Note: the PDK is modified. The flow below ran on ASAP7 with modified .lib files, in which the cells' delays, pin capacitances and power were randomly rescaled. The results are therefore not those of the original ASAP7. The other PDK files (.lef, .gds, wire RC) are unchanged.

===== src/rtl/mbox_req_arb_pkg.sv =====
// mbox_arb_pkg: shared request/state types and one-hot mapping for the MBOX request arbiter
package mbox_arb_pkg;
  typedef enum logic [2:0] {NONE, MB, CCA, CHAN, EBOX} tArbReq;
  typedef enum logic [1:0] {IDLE, GRANT, BUSY} tArbState;
  // Bit order {mb, cca, chan, ebox} is used for every grant/cyc/eligible vector
  function automatic logic [3:0] req_onehot(tArbReq r);
    return r == MB ? 4'b1000 : r == CCA ? 4'b0100 : r == CHAN ? 4'b0010 : r == EBOX ? 4'b0001 : 4'b0000;
  endfunction
endpackage


===== src/rtl/mbox_req_arb_if.sv =====
// mbox_req_arb_if: request/completion inputs and grant/cycle outputs between requesters, CSH and the arbiter
interface mbox_req_arb_if;
  logic mb_req, cca_req, chan_req, ebox_req, page_fail_hold, cyc_done, cyc_abort;
  logic mb_req_grant, cca_req_grant, chan_req_grant, ebox_req_grant;
  logic mb_cyc, cca_cyc, chan_cyc, ebox_cyc;
  logic ebox_retry_req, arb_idle, ebox_promoted;
  modport master (
    output mb_req, cca_req, chan_req, ebox_req, page_fail_hold, cyc_done, cyc_abort,
    input  mb_req_grant, cca_req_grant, chan_req_grant, ebox_req_grant,
    input  mb_cyc, cca_cyc, chan_cyc, ebox_cyc, ebox_retry_req, arb_idle, ebox_promoted
  );
  modport slave (
    input  mb_req, cca_req, chan_req, ebox_req, page_fail_hold, cyc_done, cyc_abort,
    output mb_req_grant, cca_req_grant, chan_req_grant, ebox_req_grant,
    output mb_cyc, cca_cyc, chan_cyc, ebox_cyc, ebox_retry_req, arb_idle, ebox_promoted
  );
endinterface


===== src/rtl/mbox_req_arb_prio.sv =====
// mbox_arb_prio: fixed-priority picker; promotion lifts EBOX above CCA/CHAN but never above MB
module mbox_arb_prio
  import mbox_arb_pkg::*;
(
  input  logic [3:0] i_elig,
  input  logic       i_promoted,
  output tArbReq     o_win
);
  // Winner selection, highest priority first
  always_comb
    o_win = i_elig[3] ? MB :
            (i_promoted && i_elig[0]) ? EBOX :
            i_elig[2] ? CCA :
            i_elig[1] ? CHAN :
            i_elig[0] ? EBOX : NONE;
endmodule


===== src/rtl/mbox_req_arb.sv =====
// mbox_req_arb: selects one memory-cycle requester, pulses its grant and holds its cycle level until CSH ends it
module mbox_req_arb
  import mbox_arb_pkg::*;
#(
  parameter  int STARVE_MAX = 4,
  localparam int CW = $clog2(STARVE_MAX + 1)
) (
  input  logic         clk,
  input  logic         rst_n,
  mbox_req_arb_if.slave bus
);
  tArbState      r_state, w_state_nxt;
  tArbReq        r_owner, w_owner_nxt, w_win;
  logic [CW-1:0] r_cnt, w_cnt_nxt;
  logic          r_retry, w_retry_nxt;
  logic [3:0]    w_elig, w_grant, w_cyc;
  logic          w_end, w_arb, w_promoted;

  assign w_elig     = {bus.mb_req, bus.cca_req, bus.chan_req, bus.ebox_req & ~bus.page_fail_hold};
  assign w_promoted = r_cnt == CW'(STARVE_MAX);

  mbox_arb_prio u_prio (.i_elig(w_elig), .i_promoted(w_promoted), .o_win(w_win));

  // Next state: arbitrate while idle or at the completing edge, so back-to-back cycles have no dead cycle
  always_comb begin
    w_end       = r_state != IDLE && (bus.cyc_done || bus.cyc_abort);
    w_arb       = r_state == IDLE || w_end;
    w_state_nxt = w_arb ? (w_win != NONE ? GRANT : IDLE) : BUSY;
    w_owner_nxt = w_arb ? w_win : r_owner;
    w_retry_nxt = w_end && bus.cyc_abort && r_owner == EBOX;
    w_cnt_nxt   = !w_arb ? r_cnt :
                  (!w_elig[0] || w_win == EBOX) ? '0 :
                  (w_win != NONE && !w_promoted) ? r_cnt + 1'b1 : r_cnt;
  end

  // State, owner, starvation count and retry pulse registers
  always_ff @(posedge clk or negedge rst_n)
    if (!rst_n) begin
      r_state <= IDLE;
      r_owner <= NONE;
      r_cnt   <= '0;
      r_retry <= 1'b0;
    end else begin
      r_state <= w_state_nxt;
      r_owner <= w_owner_nxt;
      r_cnt   <= w_cnt_nxt;
      r_retry <= w_retry_nxt;
    end

  assign w_grant = r_state == GRANT ? req_onehot(r_owner) : 4'b0000;
  assign w_cyc   = r_state != IDLE ? req_onehot(r_owner) : 4'b0000;
  assign {bus.mb_req_grant, bus.cca_req_grant, bus.chan_req_grant, bus.ebox_req_grant} = w_grant;
  assign {bus.mb_cyc, bus.cca_cyc, bus.chan_cyc, bus.ebox_cyc} = w_cyc;
  assign bus.ebox_retry_req = r_retry;
  assign bus.arb_idle       = r_state == IDLE;
  assign bus.ebox_promoted  = w_promoted;
endmodule


===== src/flat_wrapper.sv =====
// flat-port wrapper written by rule: the top's interface ports become plain ports
module mbox_req_arb_flat import mbox_arb_pkg::*;
#(
  parameter  int STARVE_MAX = 4,
  localparam int CW = $clog2(STARVE_MAX + 1)
)
  (clk, rst_n, bus_mb_req, bus_cca_req, bus_chan_req, bus_ebox_req, bus_page_fail_hold, bus_cyc_done, bus_cyc_abort, bus_mb_req_grant, bus_cca_req_grant, bus_chan_req_grant, bus_ebox_req_grant, bus_mb_cyc, bus_cca_cyc, bus_chan_cyc, bus_ebox_cyc, bus_ebox_retry_req, bus_arb_idle, bus_ebox_promoted);
  mbox_req_arb_if bus_i ();
  input  logic clk;
  input  logic rst_n;
  input wire logic [$bits(bus_i.mb_req)-1:0] bus_mb_req;
  input wire logic [$bits(bus_i.cca_req)-1:0] bus_cca_req;
  input wire logic [$bits(bus_i.chan_req)-1:0] bus_chan_req;
  input wire logic [$bits(bus_i.ebox_req)-1:0] bus_ebox_req;
  input wire logic [$bits(bus_i.page_fail_hold)-1:0] bus_page_fail_hold;
  input wire logic [$bits(bus_i.cyc_done)-1:0] bus_cyc_done;
  input wire logic [$bits(bus_i.cyc_abort)-1:0] bus_cyc_abort;
  output wire logic [$bits(bus_i.mb_req_grant)-1:0] bus_mb_req_grant;
  output wire logic [$bits(bus_i.cca_req_grant)-1:0] bus_cca_req_grant;
  output wire logic [$bits(bus_i.chan_req_grant)-1:0] bus_chan_req_grant;
  output wire logic [$bits(bus_i.ebox_req_grant)-1:0] bus_ebox_req_grant;
  output wire logic [$bits(bus_i.mb_cyc)-1:0] bus_mb_cyc;
  output wire logic [$bits(bus_i.cca_cyc)-1:0] bus_cca_cyc;
  output wire logic [$bits(bus_i.chan_cyc)-1:0] bus_chan_cyc;
  output wire logic [$bits(bus_i.ebox_cyc)-1:0] bus_ebox_cyc;
  output wire logic [$bits(bus_i.ebox_retry_req)-1:0] bus_ebox_retry_req;
  output wire logic [$bits(bus_i.arb_idle)-1:0] bus_arb_idle;
  output wire logic [$bits(bus_i.ebox_promoted)-1:0] bus_ebox_promoted;
  assign bus_i.mb_req = bus_mb_req;
  assign bus_i.cca_req = bus_cca_req;
  assign bus_i.chan_req = bus_chan_req;
  assign bus_i.ebox_req = bus_ebox_req;
  assign bus_i.page_fail_hold = bus_page_fail_hold;
  assign bus_i.cyc_done = bus_cyc_done;
  assign bus_i.cyc_abort = bus_cyc_abort;
  assign bus_mb_req_grant = bus_i.mb_req_grant;
  assign bus_cca_req_grant = bus_i.cca_req_grant;
  assign bus_chan_req_grant = bus_i.chan_req_grant;
  assign bus_ebox_req_grant = bus_i.ebox_req_grant;
  assign bus_mb_cyc = bus_i.mb_cyc;
  assign bus_cca_cyc = bus_i.cca_cyc;
  assign bus_chan_cyc = bus_i.chan_cyc;
  assign bus_ebox_cyc = bus_i.ebox_cyc;
  assign bus_ebox_retry_req = bus_i.ebox_retry_req;
  assign bus_arb_idle = bus_i.arb_idle;
  assign bus_ebox_promoted = bus_i.ebox_promoted;
  mbox_req_arb #(.STARVE_MAX(STARVE_MAX)) u_core (.clk(clk), .rst_n(rst_n), .bus(bus_i));
endmodule

===== config.mk =====
export PLATFORM = asap7
export DESIGN_NAME = mbox_req_arb_flat
export DESIGN_NICKNAME = d
export VERILOG_FILES = /design/src/rtl/mbox_req_arb_pkg.sv /design/src/rtl/mbox_req_arb_if.sv /design/src/rtl/mbox_req_arb_prio.sv /design/src/rtl/mbox_req_arb.sv /design/src/flat_wrapper.sv
export SDC_FILE = /design/constraint.sdc
export NUM_CORES = 1
export LEC_CHECK = 0
export ABC_CLOCK_PERIOD_IN_PS = 180
export BUFFER_PORTS_ARGS = -buffer_cell BUFx4_ASAP7_75t_R
export CAP_MARGIN = 25
export CORE_UTILIZATION = 46
export CORNER = TC
export DETAILED_ROUTE_END_ITERATION = 12
export GPL_TIMING_DRIVEN = 0
export PLACE_DENSITY = 0.8
export REMOVE_ABC_BUFFERS = 1
export SLEW_MARGIN = 15
export SYNTH_ARGS = -nofsm -noshare
export SYNTH_HDL_FRONTEND = slang
export SYNTH_SLANG_ARGS = --single-unit
export TC_NLDM_LIB_FILES = /design/modified/asap7sc7p5t_AO_RVT_TT_nldm_211120.lib /design/modified/asap7sc7p5t_INVBUF_RVT_TT_nldm_220122.lib /design/modified/asap7sc7p5t_OA_RVT_TT_nldm_211120.lib /design/modified/asap7sc7p5t_SIMPLE_RVT_TT_nldm_211120.lib /design/modified/asap7sc7p5t_SEQ_RVT_TT_nldm_220123.lib

===== constraint.sdc =====
# times in ps, capacitances in fF
create_clock -name clk -period 180 [get_ports clk]
set_input_delay 36 -clock clk [delete_from_list [all_inputs] [get_ports clk]]
set_output_delay 36 -clock clk [all_outputs]
set_load 5 [all_outputs]

===== asap7_excerpts/config.mk =====
# From asap7/config.mk (excerpt)
# A value set with ?= is a default, which the design's own settings replace.
export DONT_USE_CELLS          = *x1p*_ASAP7* *xp*_ASAP7*
export DONT_USE_CELLS          += SDF* ICG*
export MIN_ROUTING_LAYER       ?= M2
export MIN_CLK_ROUTING_LAYER   ?= M4
export MAX_ROUTING_LAYER       ?= M7

===== asap7_excerpts/tech.lef =====
# From asap7/lef/asap7_tech_1x_201209.lef (excerpt)
LAYER M1
  TYPE ROUTING ;
  DIRECTION VERTICAL ;
  PITCH 0.036 ;
  WIDTH 0.018 ;
END M1
LAYER M2
  TYPE ROUTING ;
  DIRECTION HORIZONTAL ;
  WIDTH 0.018 ;
  PITCH 0.045 0.036 ;
END M2
LAYER M3
  TYPE ROUTING ;
  DIRECTION VERTICAL ;
  PITCH 0.036 ;
  WIDTH 0.018 ;
END M3
LAYER M4
  TYPE ROUTING ;
  DIRECTION HORIZONTAL ;
  PITCH 0.048 ;
  WIDTH 0.024 ;
END M4
LAYER M5
  TYPE ROUTING ;
  DIRECTION VERTICAL ;
  PITCH 0.048 ;
  WIDTH 0.024 ;
END M5
LAYER M6
  TYPE ROUTING ;
  DIRECTION HORIZONTAL ;
  PITCH 0.064 ;
  WIDTH 0.032 ;
END M6
LAYER M7
  TYPE ROUTING ;
  DIRECTION VERTICAL ;
  PITCH 0.064 ;
  WIDTH 0.032 ;
  TYPE ROUTING ;
  DIRECTION VERTICAL ;
END M7
# From asap7/lef/asap7sc7p5t_28_R_1x_220121a.lef (excerpt)
SITE asap7sc7p5t
  CLASS CORE ;
  SIZE 0.054 BY 0.270 ;
END asap7sc7p5t

===== asap7_excerpts/setRC.tcl =====
# From asap7/setRC.tcl (excerpt)
# Resistance in kohm and capacitance in fF, per um of wire. Final timing uses extracted values instead.
set_layer_rc -layer M2 -resistance 4.62311E-02 -capacitance 1.84542E-01
set_layer_rc -layer M3 -resistance 3.63251E-02 -capacitance 1.53955E-01
set_layer_rc -layer M4 -resistance 2.03083E-02 -capacitance 1.89434E-01
set_layer_rc -layer M5 -resistance 1.93005E-02 -capacitance 1.71593E-01
set_layer_rc -layer M6 -resistance 1.18619E-02 -capacitance 1.76146E-01
set_layer_rc -layer M7 -resistance 1.25311E-02 -capacitance 1.47030E-01
set_wire_rc -signal -resistance 3.23151E-02 -capacitance 1.73323E-01
set_wire_rc -clock -resistance 5.13971E-02 -capacitance 1.44549E-01

===== asap7_excerpts/modified/cells.lib =====
/* modified .lib (not the original values) */
/* Excerpt of the modified library that the flow read. It holds, for a selection of cell families,
   the type with the most instances after synthesis (run 1). Some cells of the worst setup path
   after synthesis (run 1) are included. Delay tables are given for some arcs of that path, cut to
   the rows and columns near its slews and loads. Of an arc's conditions, only those that set its
   delay on the path are kept. Further tables are examples, with their first few index points only.
   All files have the units and conditions of the first. Other cells, attributes and tables are
   omitted. */
/* /design/modified/asap7sc7p5t_AO_RVT_TT_nldm_211120.lib (modified) */
library (asap7sc7p5t_AO_RVT_TT_nldm_211120) {
  delay_model : table_lookup;
  capacitive_load_unit (1,ff);
  leakage_power_unit : "1pW";
  time_unit : "1ps";
  voltage_unit : "1V";
  nom_voltage : 0.7;
  lu_table_template (delay_template_7x7_x1) {
    variable_1 : input_net_transition;
    variable_2 : total_output_net_capacitance;
  }
  cell (AO21x1_ASAP7_75t_R) {
    area : 0.08748;
    leakage_power () {
      value : 140.746;
    }
    pin (Y) {
      direction : output;
      function : "(A1 * A2) + (B)";
      timing () {
        related_pin : "B";
        timing_sense : positive_unate;
        timing_type : combinational;
        when : "(!A1 * A2)";
        cell_rise (delay_template_7x7_x1) {
          index_1 ("5, 10, 20");
          index_2 ("0.72, 1.44");
          values ( \
            "9.35095, 11.4485", \
            "10.5499, 12.6516", \
            "12.5684, 14.6765" \
          );
        }
      }
    }
    pin (A1) {
      direction : input;
      capacitance : 0.461501;
    }
    pin (A2) {
      direction : input;
      capacitance : 0.473117;
    }
    pin (B) {
      direction : input;
      capacitance : 0.473712;
    }
  }
}
/* /design/modified/asap7sc7p5t_INVBUF_RVT_TT_nldm_220122.lib (modified) */
library (asap7sc7p5t_INVBUF_RVT_TT_nldm_211120) {
  lu_table_template (delay_template_7x7_x1) {
    variable_1 : input_net_transition;
    variable_2 : total_output_net_capacitance;
  }
  power_lut_template (power_template_7x7_x1) {
    variable_1 : input_transition_time;
    variable_2 : total_output_net_capacitance;
  }
  cell (BUFx6f_ASAP7_75t_R) {
    area : 0.1458;
    leakage_power () {
      value : 286.49;
    }
    pin (Y) {
      direction : output;
      function : "A";
      timing () {
        related_pin : "A";
        timing_sense : positive_unate;
        timing_type : combinational;
        cell_rise (delay_template_7x7_x1) {
          index_1 ("5, 10, 20");
          index_2 ("2.88, 5.76");
          values ( \
            "14.542, 16.9393", \
            "16.2557, 18.648", \
            "19.5282, 21.9109" \
          );
        }
      }
    }
    pin (A) {
      direction : input;
      capacitance : 1.2149;
    }
  }
  cell (INVx1_ASAP7_75t_R) {
    area : 0.04374;
    leakage_power () {
      value : 61.9021;
    }
    pin (Y) {
      direction : output;
      function : "!A";
      internal_power () {
        related_pin : "A";
        rise_power (power_template_7x7_x1) {
          index_1 ("5, 10, 20");
          index_2 ("0.72, 1.44");
          values ( \
            "0.158049, 0.162184", \
            "0.151108, 0.155009", \
            "0.148674, 0.151141" \
          );
        }
      }
    }
    pin (A) {
      direction : input;
      capacitance : 0.545537;
    }
  }
  cell (INVx5_ASAP7_75t_R) {
    area : 0.10206;
    pin (Y) {
      direction : output;
      function : "!A";
      timing () {
        related_pin : "A";
        timing_sense : negative_unate;
        timing_type : combinational;
        cell_rise (delay_template_7x7_x1) {
          index_1 ("10, 20");
          index_2 ("2.88, 5.76, 11.52");
          values ( \
            "5.97575, 7.82823, 11.35", \
            "7.90096, 10.3605, 14.2042" \
          );
        }
      }
    }
    pin (A) {
      direction : input;
      capacitance : 2.55859;
    }
  }
}
/* /design/modified/asap7sc7p5t_OA_RVT_TT_nldm_211120.lib (modified) */
library (asap7sc7p5t_OA_RVT_TT_nldm_211120) {
  lu_table_template (delay_template_7x7_x1) {
    variable_1 : input_net_transition;
    variable_2 : total_output_net_capacitance;
  }
  cell (OA21x2_ASAP7_75t_R) {
    area : 0.10206;
    leakage_power () {
      value : 108.471;
    }
    pin (Y) {
      direction : output;
      function : "(A1 * B) + (A2 * B)";
      timing () {
        related_pin : "A1";
        timing_sense : positive_unate;
        timing_type : combinational;
        cell_rise (delay_template_7x7_x1) {
          index_1 ("5, 10");
          index_2 ("1.44, 2.88");
          values ( \
            "11.5692, 13.592", \
            "12.4034, 14.4248" \
          );
        }
      }
    }
    pin (A1) {
      direction : input;
      capacitance : 0.54359;
    }
    pin (A2) {
      direction : input;
      capacitance : 0.573193;
    }
    pin (B) {
      direction : input;
      capacitance : 0.561201;
    }
  }
}
/* /design/modified/asap7sc7p5t_SIMPLE_RVT_TT_nldm_211120.lib (modified) */
library (asap7sc7p5t_SIMPLE_RVT_TT_nldm_211120) {
  lu_table_template (delay_template_7x7_x1) {
    variable_1 : input_net_transition;
    variable_2 : total_output_net_capacitance;
  }
  power_lut_template (power_template_7x7_x1) {
    variable_1 : input_transition_time;
    variable_2 : total_output_net_capacitance;
  }
  cell (AND2x2_ASAP7_75t_R) {
    area : 0.08748;
    leakage_power () {
      value : 139.301;
    }
    pin (Y) {
      direction : output;
      function : "(A * B)";
      timing () {
        related_pin : "A";
        timing_sense : positive_unate;
        timing_type : combinational;
        cell_rise (delay_template_7x7_x1) {
          index_1 ("5, 10");
          index_2 ("1.44, 2.88");
          values ( \
            "14.1276, 16.7327", \
            "15.0082, 17.6054" \
          );
        }
      }
      internal_power () {
        related_pin : "B";
        rise_power (power_template_7x7_x1) {
          index_1 ("5, 10");
          index_2 ("1.44, 2.88");
          values ( \
            "0.152334, 0.159231", \
            "0.149392, 0.156213" \
          );
        }
      }
    }
    pin (A) {
      direction : input;
      capacitance : 0.439827;
    }
    pin (B) {
      direction : input;
      capacitance : 0.478953;
    }
  }
  cell (NAND2x2_ASAP7_75t_R) {
    area : 0.1458;
    pin (Y) {
      direction : output;
      function : "(!A) + (!B)";
      timing () {
        related_pin : "B";
        timing_sense : negative_unate;
        timing_type : combinational;
        cell_rise (delay_template_7x7_x1) {
          index_1 ("20, 40");
          index_2 ("1.44, 2.88, 5.76, 11.52");
          values ( \
            "11.5677, 14.5506, 19.6092, 29.5394", \
            "15.4674, 19.4759, 25.8706, 36.1301" \
          );
        }
      }
    }
    pin (A) {
      direction : input;
      capacitance : 2.19114;
    }
    pin (B) {
      direction : input;
      capacitance : 2.32505;
    }
  }
  cell (NAND3x1_ASAP7_75t_R) {
    area : 0.16038;
    leakage_power () {
      value : 84.2299;
    }
    pin (Y) {
      direction : output;
      function : "(!A) + (!B) + (!C)";
    }
    pin (A) {
      direction : input;
      capacitance : 1.47468;
    }
    pin (B) {
      direction : input;
      capacitance : 1.43678;
    }
    pin (C) {
      direction : input;
      capacitance : 1.37712;
    }
  }
  cell (NOR2x1_ASAP7_75t_R) {
    area : 0.08748;
    leakage_power () {
      value : 69.7534;
    }
    pin (Y) {
      direction : output;
      function : "(!A * !B)";
      timing () {
        related_pin : "A";
        timing_sense : negative_unate;
        timing_type : combinational;
        cell_rise (delay_template_7x7_x1) {
          index_1 ("5, 10");
          index_2 ("0.72, 1.44, 2.88");
          values ( \
            "8.26157, 10.759, 15.6791", \
            "9.60001, 12.1172, 17.0628" \
          );
        }
      }
    }
    pin (A) {
      direction : input;
      capacitance : 1.06144;
    }
    pin (B) {
      direction : input;
      capacitance : 1.07821;
    }
  }
  cell (OR3x1_ASAP7_75t_R) {
    area : 0.08748;
    pin (Y) {
      direction : output;
      function : "(A) + (B) + (C)";
      timing () {
        related_pin : "C";
        timing_sense : positive_unate;
        timing_type : combinational;
        cell_fall (delay_template_7x7_x1) {
          index_1 ("10, 20");
          index_2 ("0.72, 1.44");
          values ( \
            "27.3296, 30.7106", \
            "29.2927, 32.669" \
          );
        }
      }
    }
    pin (A) {
      direction : input;
      capacitance : 0.520528;
    }
    pin (B) {
      direction : input;
      capacitance : 0.486695;
    }
    pin (C) {
      direction : input;
      capacitance : 0.486946;
    }
  }
  cell (OR4x1_ASAP7_75t_R) {
    area : 0.10206;
    leakage_power () {
      value : 103.927;
    }
    pin (Y) {
      direction : output;
      function : "(A) + (B) + (C) + (D)";
    }
    pin (A) {
      direction : input;
      capacitance : 0.524634;
    }
    pin (B) {
      direction : input;
      capacitance : 0.485632;
    }
    pin (C) {
      direction : input;
      capacitance : 0.482044;
    }
    pin (D) {
      direction : input;
      capacitance : 0.499164;
    }
  }
  cell (TIEHIx1_ASAP7_75t_R) {
    area : 0.04374;
    leakage_power () {
      value : 0.762845;
    }
    pin (H) {
      direction : output;
      function : "1";
    }
  }
}
/* /design/modified/asap7sc7p5t_SEQ_RVT_TT_nldm_220123.lib (modified) */
library (asap7sc7p5t_SEQ_RVT_TT_nldm_220123) {
  lu_table_template (delay_template_7x7) {
    variable_1 : input_net_transition;
    variable_2 : total_output_net_capacitance;
  }
  power_lut_template (passive_power_template_7x1) {
    variable_1 : input_transition_time;
  }
  cell (DFFASRHQNx1_ASAP7_75t_R) {
    area : 0.37908;
    leakage_power () {
      value : 242.386;
    }
    pin (QN) {
      direction : output;
      function : "IQN";
      timing () {
        related_pin : "CLK";
        timing_sense : non_unate;
        timing_type : rising_edge;
        cell_fall (delay_template_7x7) {
          index_1 ("5, 10");
          index_2 ("0.72, 1.44, 2.88");
          values ( \
            "47.6078, 52.901, 61.1667", \
            "49.1653, 54.4707, 62.7403" \
          );
        }
      }
    }
    pin (CLK) {
      direction : input;
      capacitance : 0.41198;
      internal_power () {
        when : "(!D * !RESETN * !SETN * !QN)";
        rise_power (passive_power_template_7x1) {
          index_1 ("5, 10, 20");
          values ( \
            "0.419212, 0.41465, 0.406988" \
          );
        }
      }
    }
    pin (D) {
      direction : input;
      capacitance : 0.499894;
    }
    pin (RESETN) {
      direction : input;
      capacitance : 0.658413;
    }
    pin (SETN) {
      direction : input;
      capacitance : 0.960711;
    }
    ff (IQN,IQNN) {
      clear : "!SETN";
      clocked_on : "CLK";
      next_state : "!D";
      preset : "!RESETN";
    }
  }
}

(results with the modified .lib)
Word level (Yosys, flattened, before mapping)
Cells that the tools add are included.
{ "word_totals": {"ff_bits": 9, "latchBits": 0, "mem_bits_rw": 0, "mem_bits_ro": 0, "in_bits": 9, "out_inout_bits": 11, "elab_cells": 44, "n_memories": 0} }
{ "classes": {"add_sub_neg": 1, "multipliers": 0, "div_mod_pow": 0, "magnitude_cmp": 0, "n_eq_ne": 7, "shifts": 0, "n_mux": 15, "bitwise": 2, "reduce_logical": 15} }
{ "ops": {"columns": ["operator", "n"], "rows": [
  ["$mux 3", 7],
  ["$mux 4", 5],
  ["$eq 3x3->1 const B", 3],
  ["$eq 3x2->1 const B", 2],
  ["$logic_and 1x1->1", 5],
  ["$reduce_bool 2->1", 2],
  ["$add 3x1->3 const B", 1],
  ["$eq 3x1->1 const B", 1],
  ["$logic_or 1x1->1", 3],
  ["$reduce_bool 3->1", 1],
  ["$eq 2x1->1 const B", 1],
  ["$logic_not 1->1", 2],
  ["$logic_not 2->1", 1],
  ["$mux 1", 2],
  ["$mux 2", 1],
  ["$reduce_and 2->1", 1],
  ["$and 1x1->1", 1],
  ["$not 1->1", 1]
]} }

Depth between registers and ports, before layout
Gate-level depths: netlist (run 1).
{ "logic_depth": {"ltp_word": 11, "mapped_depth": 8, "ltp_nobuf": 6} }

By module
A second synthesis (run 1) with hierarchy kept.
{ "hier_totals": {"cells_unflattened": 71, "area_unflattened_um2": 8.894} }
{ "modules_own_cells": {"columns": ["module", "instances", "cells_each", "area_per_inst_um2", "seq_area_each_um2"], "rows": [
  ["mbox_req_arb", 1, 64, 8.165, 3.412],
  ["mbox_arb_prio", 1, 7, 0.729, 0.000]
]} }

Worst setup path after synthesis (run 1)
OpenSTA, ideal clock, no wires.
{ "synth_path": {"path_type": "register to register", "start": "register u_core.r_state[0]", "end": "register u_core.r_cnt[1]", "setup_time_ps": 16.6, "arrival_ps": 191.2, "t_required_ps": 163.4, "path_slack_ps": -27.8, "path_stages_with_launch": 9, "path_buffers": 2, "synth_period_minus_slack_ps": 207.8, "cell_sequence": "DFFASRHQNx1 NAND2x2 INVx4 OR3x1 BUFx6f INVx5 AO21x1 AO32x1 BUFx6f"} }
{ "synth_via": {"elab_cells_between_ends": 5, "classes_between": "5 x reduce/logical"} }
{ "synth_lines": {"columns": ["item", "line_no", "rtl"], "rows": [
  ["start: declaration", "mbox_req_arb.sv:12", "tArbState r_state, w_state_nxt;"],
  ["start signal: assignment", "mbox_req_arb.sv:44", "r_state <= w_state_nxt;"],
  ["$logic_not 2->1", null, null],
  ["via bus_arb_idle", "flat_wrapper.sv:27", "output wire logic [$bits(bus_i.arb_idle)-1:0] bus_arb_idle;"],
  ["$logic_or 1x1->1", "mbox_req_arb.sv:27", "w_arb = r_state == IDLE || w_end;"],
  ["$reduce_and 2->1 (no source line)", null, null],
  ["end signal: assignment", "mbox_req_arb.sv:46", "r_cnt <= w_cnt_nxt;"],
  ["end: declaration", "mbox_req_arb.sv:14", "logic [CW-1:0] r_cnt, w_cnt_nxt;"]
]} }
The timed path passes the listed nets, and every way through them passes these cells.
A chain may end at the register's enable or synchronous reset.

Worst setup path after layout (run 1)
{ "layout_path": {"start": "register u_core.r_state[0]", "end": "output port bus_ebox_cyc"} }
{ "layout_via": {"elab_chain_len": 2} }
{ "layout_lines": {"columns": ["item", "line_no", "rtl"], "rows": [
  ["$reduce_bool 2->1", "mbox_req_arb.sv:51", "assign w_cyc = r_state != IDLE ? req_onehot(r_owner) : 4'b0000;"],
  ["$mux 4", "mbox_req_arb.sv:51", null],
  ["end: declaration", "flat_wrapper.sv:25", "output wire logic [$bits(bus_i.ebox_cyc)-1:0] bus_ebox_cyc;"]
]} }
Every way passes these cells.

Use of the excerpt's cells after synthesis (run 1)
{ "synth_cell_usage": {"columns": ["lib_cell", "n", "total_area_um2"], "rows": [
  ["INVx1", 12, 0.525],
  ["DFFASRHQNx1", 9, 3.412],
  ["AND2x2", 7, 0.612],
  ["AO21x1", 5, 0.437],
  ["NOR2x1", 4, 0.350],
  ["BUFx6f", 3, 0.437],
  ["OA21x2", 3, 0.306],
  ["OR4x1", 2, 0.204],
  ["OR3x1", 2, 0.175],
  ["NAND3x1", 1, 0.160],
  ["NAND2x2", 1, 0.146],
  ["INVx5", 1, 0.102],
  ["TIEHIx1", 1, 0.044],
  ["types not in the excerpt (9)", 19, 1.954],
  ["all cells", 70, 8.865]
]} }

Worst setup path after synthesis (run 1), arc by arc
OpenSTA, ideal clock, no wires.
{ "synth_launch": {"path_type": "register to register", "launch_clock_arrival_ps": 0.0} }
{ "synth_path_arcs": {"columns": ["lib_cell", "arc", "edges", "input_slew_ps", "load_fF", "arc_delay_ps", "out_arrival_ps"], "rows": [
  ["DFFASRHQNx1", "CLK to QN", "rise to fall", 0.0, 2.87, 59.5, 59.5],
  ["NAND2x2", "B to Y", "fall to rise", 34.7, 4.10, 20.7, 80.3],
  ["INVx4", "A to Y", "rise to fall", 25.2, 5.49, 10.5, 90.8],
  ["OR3x1", "C to Y", "fall to fall", 11.5, 1.21, 29.9, 120.7],
  ["BUFx6f", "A to Y", "fall to fall", 14.4, 8.18, 22.9, 143.6],
  ["INVx5", "A to Y", "fall to rise", 13.9, 2.87, 6.7, 150.3],
  ["AO21x1", "B to Y", "rise to rise", 7.1, 0.35, 8.8, 159.1],
  ["AO32x1", "A2 to Y", "rise to rise", 5.5, 1.21, 17.2, 176.2],
  ["BUFx6f", "A to Y", "rise to rise", 12.2, 0.50, 15.0, 191.2]
]} }
{ "synth_path_end": {"arrival_ps": 191.2, "t_required_ps": 163.4, "path_slack_ps": -27.8} }

(results with the modified .lib)
==> summary.md, run 1 <==
| Metric | Value |
|---|---|
| Status | `finished with violations` |
| Violated checks | `negative setup slack` |
| # DRC | `0` |
| Total power | `183 uW` |
| CTS clk-pin slew, worst paths | `16 ps` |
| Non-filler instance count after layout | `136` |
| Cell Area, Synth | `8.87 um^2` |
| CTS Root Cell | `BUFx2` |
| Crit path launch type | `flip-flop` |
| Hold Path Class | `in2async` |
| Post-DP HPWL | `140 um` |
| Nets | `116` |
| Period utilization | `119%` |
| Fraction of layout cells with a size suffix above 1 | `49.1%` |
| Synth warn | `1` |
| Worst-case reg-to-reg path depth | `6` |
| GP Congestion | `0.458` |
| Number of distinct library cells after synthesis | `22` |
| CTS tree | `done` |
| Num Clock Sinks | `9` |
| Crit Path Category | `reg2out` |
| Critical R2R Capture | `u_core.r_cnt[1]` |
| Final Hold Fails | `0` |
| Antenna diode count | `0` |
| Worst IR Drop VDD | `4680 uV` |
| Slowest cell on crit path | `DFFASRHQNx1` |
| Yosys reg bits | `9` |
| Drt initial violations | `7` |
| Worst path required time | `144 ps` |
| Vias/cell | `5.40` |
| Vias in the first global route | `711` |
| Reg-to-reg startpoint | `u_core.r_state[1]` |
| Flop2flop setup slack | `-20 ps` |
| Gr ovfl total | `0` |
| RSZ-0062 raised after global routing | `true` |
| Synthesis-to-finish area growth | `49.8%` |
| Chip width | `6.39 um` |
| Max Cap Viol | `0` |
| Later-pin clock latency in the skew report | `38 ps` |
| DRT Pass-1 Iters | `2` |
| H-tree depth | `1` |
| Asr flop ratio synth | `100%` |
| Setup TNS | `-357 ps` |
| Post-route ant nets | `0` |
| Crit path capture type | `output port` |
| Max clock buf depth | `2` |
| Register area share after synthesis | `38.5%` |
| Worst path cell trace | `NAND2x2, AND4x2, BUFx6f` |
| Tmin final | `214 ps` |
| Pwr Density | `13800 nW/um^2` |
| Row cnt | `15` |
| Largest family of logic cells by synthesized area | `simple AND/OR/NAND/NOR gates` |
| Port Buf Inserts | `19` |
| Compound-gate portion of the synthesized area | `14.0%` |
| CP top delay family | `flip-flops` |
| Syn Area/Cell | `0.127 um^2` |
| Crit-path max cell delay | `66 ps` |
| Fmax | `4680 MHz` |
| Synth Instances | `70` |
| Cts bufs inserted | `3` |
| GRT Overall Usage | `5.71%` |
| Post-synthesis adder-cell area fraction | `0%` |
| Wl on M2 | `59 um` |
| IO Count | `20` |
| Wire length on M4 | `14 um` |
| Clock Skew | `1.95 ps` |
| Slew HR | `83.2%` |
| Worst-Margin Slew | `53.6 ps` |
| Die H | `6.39 um` |
| Core ar. | `17.5 um^2` |
| Largest net degree at the start of global routing | `10` |
| Leakage | `0.0106 uW` |
| Simple-Gate Fraction of Synth Area | `34.0%` |
| Dpl ws | `-28.7 ps` |
| Fillers | `97` |
| Slew Limit Fails | `0` |
| Worst-path fanout max | `5` |
| Total Wirelength | `178 um` |
| Final setup viols | `17` |
| Arrival time worst endpoint | `178 ps` |
| Ys flop type | `DFFASRHQNx1` |
| DP Cell Count | `124` |
| M3 wire len | `91 um` |
| First-pass GRT wire length | `294 um` |
| Fin worst setup slack | `-33.5 ps` |
| Die Area | `40.8 um^2` |
| Xor/xnor share of the synthesized area | `0%` |
| Crit path buffers/inverters | `1` |
| Routed len/inst | `1.31 um` |
| Starting Density | `50.7%` |
| Via Count | `734` |
[timing repair]
action,4_1_cts,5_1_grt
pin swaps,8,5
hold buffers,1,0
endpoints found under the hold margin,9,0
endpoints found under the setup margin,17,17
gates resized for setup,25,1
setup buffers,5,2
[how the worst max path moves through the flow]
stage                     cells after the start           endpoint         startpoint
after floorplan                               6  u_core.r_owner[2]  u_core.r_state[0]
after global placement                        6  u_core.r_owner[2]  u_core.r_state[0]
after detailed placement                      6  u_core.r_owner[2]  u_core.r_state[0]
after CTS                                     3       bus_ebox_cyc  u_core.r_state[0]
after global routing                          3       bus_ebox_cyc  u_core.r_state[0]
final                                         3       bus_ebox_cyc  u_core.r_state[0]
[sequential cells by signal, indices dropped and copies added (netlist names)]
signal                     count
u_core.r_owner                 3
u_core.bus.ebox_retry_req      1
u_core.r_cnt                   3
u_core.r_state                 2
[kinds of logic (layout without fill, tap and decap cells)]
group,after synthesis,in the layout
and+or+nand+nor,31,31
buffers and inverters,17,45
DFF,9,9
other,1,9
AOI/OAI and AO/OA,12,12
[cell usage after synthesis (2+ instances only)]
library cell  instances  area share [%]
AO21x1                5             4.9
NOR2x1                4             3.9
AND4x2                3             3.9
OR3x1                 2             2.0
OA21x2                3             3.5
AND2x2                7             6.9
BUFx6f                3             4.9
DFFASRHQNx1           9              38
AND3x1                4             3.9
OR2x2                 2             2.0
OAI21x1               2             2.6
OR4x1                 2             2.3
AND4x1                4             4.6
INVx1                12             5.9
[report_power, final]
part	internal [uW]	switching, uW	total [uW]
sequential	68.9	4.70	73.6
clock	28.5	19.3	47.7
combinational	34.7	27.3	62.0
total	132	51.3	183
[area by class of cell]
type	instances	area, um^2	area share, %
Inverter	14	0.744	5.60
Sequential cell	9	3.41	25.7
Clock buffer	4	0.292	2.20
Tie cell	9	0.394	2.96
Timing Repair Buffer	27	3.18	23.9
Multi-Input combinational cell	43	4.39	33.0
Tap cell	30	0.875	6.59
[stage by stage]
step | hold slack [ps] | utilization (%) | instance area [um^2]
5_1_grt | 10.7 | 75.9 | 13.3
6_report | 12.2 | 75.9 | 13.3
3_5_place_dp | 39.7 | 66.3 | 11.6
4_1_cts | 12.5 | 74.8 | 13.1
2_1_floorplan | 16.7 | - | 8.78
3_3_place_gp | 39.5 | 66.3 | 11.6
[layout by cell type (no fill, tap or decap)]
cell type    instances
NAND3x1              1
OR2x2                2
OAI21x1              2
OA21x2               3
INVx2                2
AND2x2               5
NAND2x1              1
AO21x1               5
AND4x2               3
BUFx2                5
AND2x4               2
BUFx3                5
INVx1               10
DFFASRHQNx1          9
NOR2x1               4
AND3x1               4
OR3x1                1
INVx5                1
OR4x1                2
BUFx4                9
AND4x1               4
BUFx6f              12
AO221x1              1
OR3x2                1
INVx4                1
TIEHIx1              9
NAND2x2              1
AO32x1               1
[routing by layer]
layer  global-route usage, %  vias to the layer above  share of wire [%]
M5                      4.28                        0                7.3
M3                      10.9                       44                 51
M1                         -                      295                  -
M2                      11.3                      380                 33
M7                         0                        -                  0
M4                      1.84                       15                7.9
M6                         0                        0                  0
(Power assumes the default switching activity.)
==> run 2: changes to the inputs <==
SYNTH_HIERARCHICAL = 1   (was unset)
SYNTH_MINIMUM_KEEP_SIZE = 0   (was unset)
(results with the modified .lib)
==> summary.md, run 2 <==
| Metric | Value |
|---|---|
| Leakage | `0.0107 uW` |
| Syn Area/Cell | `0.125 um^2` |
| DRT Pass-1 Iters | `2` |
| Post-DP HPWL | `127 um` |
| Largest net degree at the start of global routing | `10` |
| Register area share after synthesis | `38.4%` |
| Crit path capture type | `output port` |
| Crit path buffers/inverters | `1` |
| Crit Path Category | `reg2out` |
| Vias/cell | `5.18` |
| Vias in the first global route | `661` |
| Chip width | `6.40 um` |
| Crit path launch type | `flip-flop` |
| Setup crit start | `u_core/r_state[1]` |
| CTS clk-pin slew, worst paths | `17 ps` |
| Starting Density | `50.8%` |
| Number of distinct library cells after synthesis | `23` |
| Num Clock Sinks | `9` |
| DP Cell Count | `125` |
| Period utilization | `118%` |
| Cell Area, Synth | `8.89 um^2` |
| Final Hold Fails | `0` |
| Fin util | `78.3%` |
| Fin worst setup slack | `-31.6 ps` |
| Fmax | `4730 MHz` |
| Reg-to-reg startpoint | `u_core/r_cnt[2]` |
| Yosys reg bits | `9` |
| Final setup viols | `15` |
| Core ar. | `17.5 um^2` |
| Synthesis-to-finish area growth | `53.9%` |
| Port Buf Inserts | `19` |
| Post-route ant nets | `0` |
| GP Congestion | `0.468` |
| Worst-path fanout max | `5` |
| Status | `finished with violations` |
| Hold Path Class | `in2async` |
| Violated checks | `negative setup slack` |
| Top flop regs | `u_core/r_cnt x3, u_core/r_owner x3, u_core/r_state x2` |
| Count leader, synth | `INVx1` |
| Clock Skew | `2.59 ps` |
| CTS Root Cell | `BUFx2` |
| Gr ovfl total | `0` |
| Asr flop ratio synth | `100%` |
| Routed len/inst | `1.19 um` |
| Pwr Density | `17900 nW/um^2` |
| Max Cap Viol | `0` |
| Critical R2R Capture | `u_core/r_cnt[2]` |
| Largest cells by area after synthesis | `DFFASRHQNx1 (38%), AND2x2 (7.9%), AND3x1 (5.9%), INVx1 (5.9%), AND4x1 (4.6%)` |
| GRT Overall Usage | `5.16%` |
| Slew HR | `88.4%` |
| Ys flop type | `DFFASRHQNx1` |
| Max clock buf depth | `2` |
| Cell taking the most area after synthesis | `DFFASRHQNx1` |
| Via Count | `715` |
| Worst path required time | `144 ps` |
| Worst Setup EP | `bus_ebox_cyc` |
| First-pass GRT wire length | `265 um` |
| Worst-case reg-to-reg path depth | `8` |
| Non-filler instance count after layout | `138` |
| Flop2flop setup slack | `-31 ps` |
| Arrival time worst endpoint | `176 ps` |
| Nets | `118` |
| Crit-path max cell delay | `64 ps` |
| Synth top area share | `38.4%` |
| Row cnt | `15` |
| Most frequent cells in the layout | `INVx1 (12), BUFx6f (11), BUFx4 (9), DFFASRHQNx1 (9), TIEHIx1 (9)` |
| Tmin final | `212 ps` |
| Slowest cell on crit path | `DFFASRHQNx1` |
| RSZ-0062 raised after global routing | `true` |
| Dpl ws | `-62.3 ps` |
| Drt initial violations | `27` |
| Cts bufs inserted | `3` |
| Slew Limit Fails | `0` |
| Synth warn | `34` |
| Die Area | `40.9 um^2` |
| Synth Instances | `71` |
| # DRC | `0` |
| IO Count | `20` |
| Later-pin clock latency in the skew report | `38 ps` |
| Worst IR Drop VDD | `5680 uV` |
| Commonest non-fill, non-tap cell in the layout | `INVx1` |
| Worst path cell trace | `NAND2x2, AND4x1, BUFx6f` |
| Fraction of layout cells with a size suffix above 1 | `51.9%` |
| CTS tree | `done` |
| Antenna diode count | `0` |
| H-tree depth | `1` |
| CP Depth | `3` |
| Synth top cells by count | `INVx1 (12), DFFASRHQNx1 (9), AND2x2 (8)` |
| CP top delay family | `flip-flops` |
| Worst-Margin Slew | `37.1 ps` |
| Die H | `6.40 um` |
| Total Wirelength | `164 um` |
## run 2: changes by cell type after synthesis, moves of 2 or more
cell	delta
OR4x1	-2
BUFx2	+2
AND3x1	+2
BUFx6f	-2
AND4x2	-3
OA211x2	+3
## run 2: logic make-up (layout without fill, tap and decap cells)
logic type / after synthesis / count (layout) / share of synthesized area, %
flip-flops: 9 / 9 / 38.4
AND/OR/NAND/NOR: 29 / 29 / 30.3
buffers and inverters: 17 / 46 / 11.1
AO/OA/AOI/OAI: 15 / 15 / 19.7
other: 1 / 9 / 0.492
## run 2: through the flow
step | total power (uW) | hold WS, ps | instance area [um^2] | setup TNS [ps]
global route | 252 | 10.8 | 13.7 | -425
global placement | 156 | 39.4 | 11.8 | -187
detailed placement | 157 | 39.4 | 11.8 | -201
floorplan | 136 | 16.7 | 8.95 | -204
finish | 245 | 12.1 | 13.7 | -341
CTS | 243 | 11.6 | 13.4 | -295
## run 2: worst min path at each step
| stage | startpoint | end | slack [ps] |
|---|---|---|---|
| after floorplan | rst_n | u_core/bus.ebox_retry_req | 17 |
| after global placement | rst_n | u_core/r_cnt[0] | 39 |
| after detailed placement | rst_n | u_core/r_cnt[2] | 39 |
| after CTS | rst_n | u_core/r_cnt[2] | 12 |
| after global routing | rst_n | u_core/r_cnt[2] | 11 |
| final | rst_n | u_core/r_cnt[2] | 12 |
## run 2: final cells by class
cell class              count  area [um^2]
multi-input cells          44         4.68
fillers                    81         3.81
flip-flops and latches      9         3.41
repair buffers             28         3.21
well taps                  30        0.875
inverters                  14        0.700
clock buffers               4        0.423
tie cells                   9        0.394
## run 2: worst register-to-register path, stage by stage, from the launching register on
cell and delay (ps):
DFFASRHQNx1 56, INVx1 11, AND3x4 24, NAND2x2 10, OA211x2 17, NOR2x1 11
OR4x2 42, NOR2x1 10, AO32x1 16
## run 2: timing repair
action / 4_1_cts / 5_1_grt
hold endpoints to repair: 9 / 0
pin swaps: 13 / 3
cloned: 0 / 0
hold buffers: 1 / 0
endpoints found under the setup margin: 17 / 16
setup buffers: 6 / 2
resized for setup: 23 / 2
## run 2: power breakdown
part	internal (uW)	leakage (uW)	switching (uW)
Clock	51.0	0.000358	19.5
Sequential	81.2	0.00120	5.92
Combinational	47.6	0.00914	39.8
Total	180	0.0107	65.2
## run 2: layer usage
metal,up-vias,global-route usage (%),wire (um)
M7,-,0,0
M6,0,0,0
M5,0,3.44,6
M4,5,1.84,16
M3,42,9.78,83
M2,367,10.4,57
M1,301,-,-
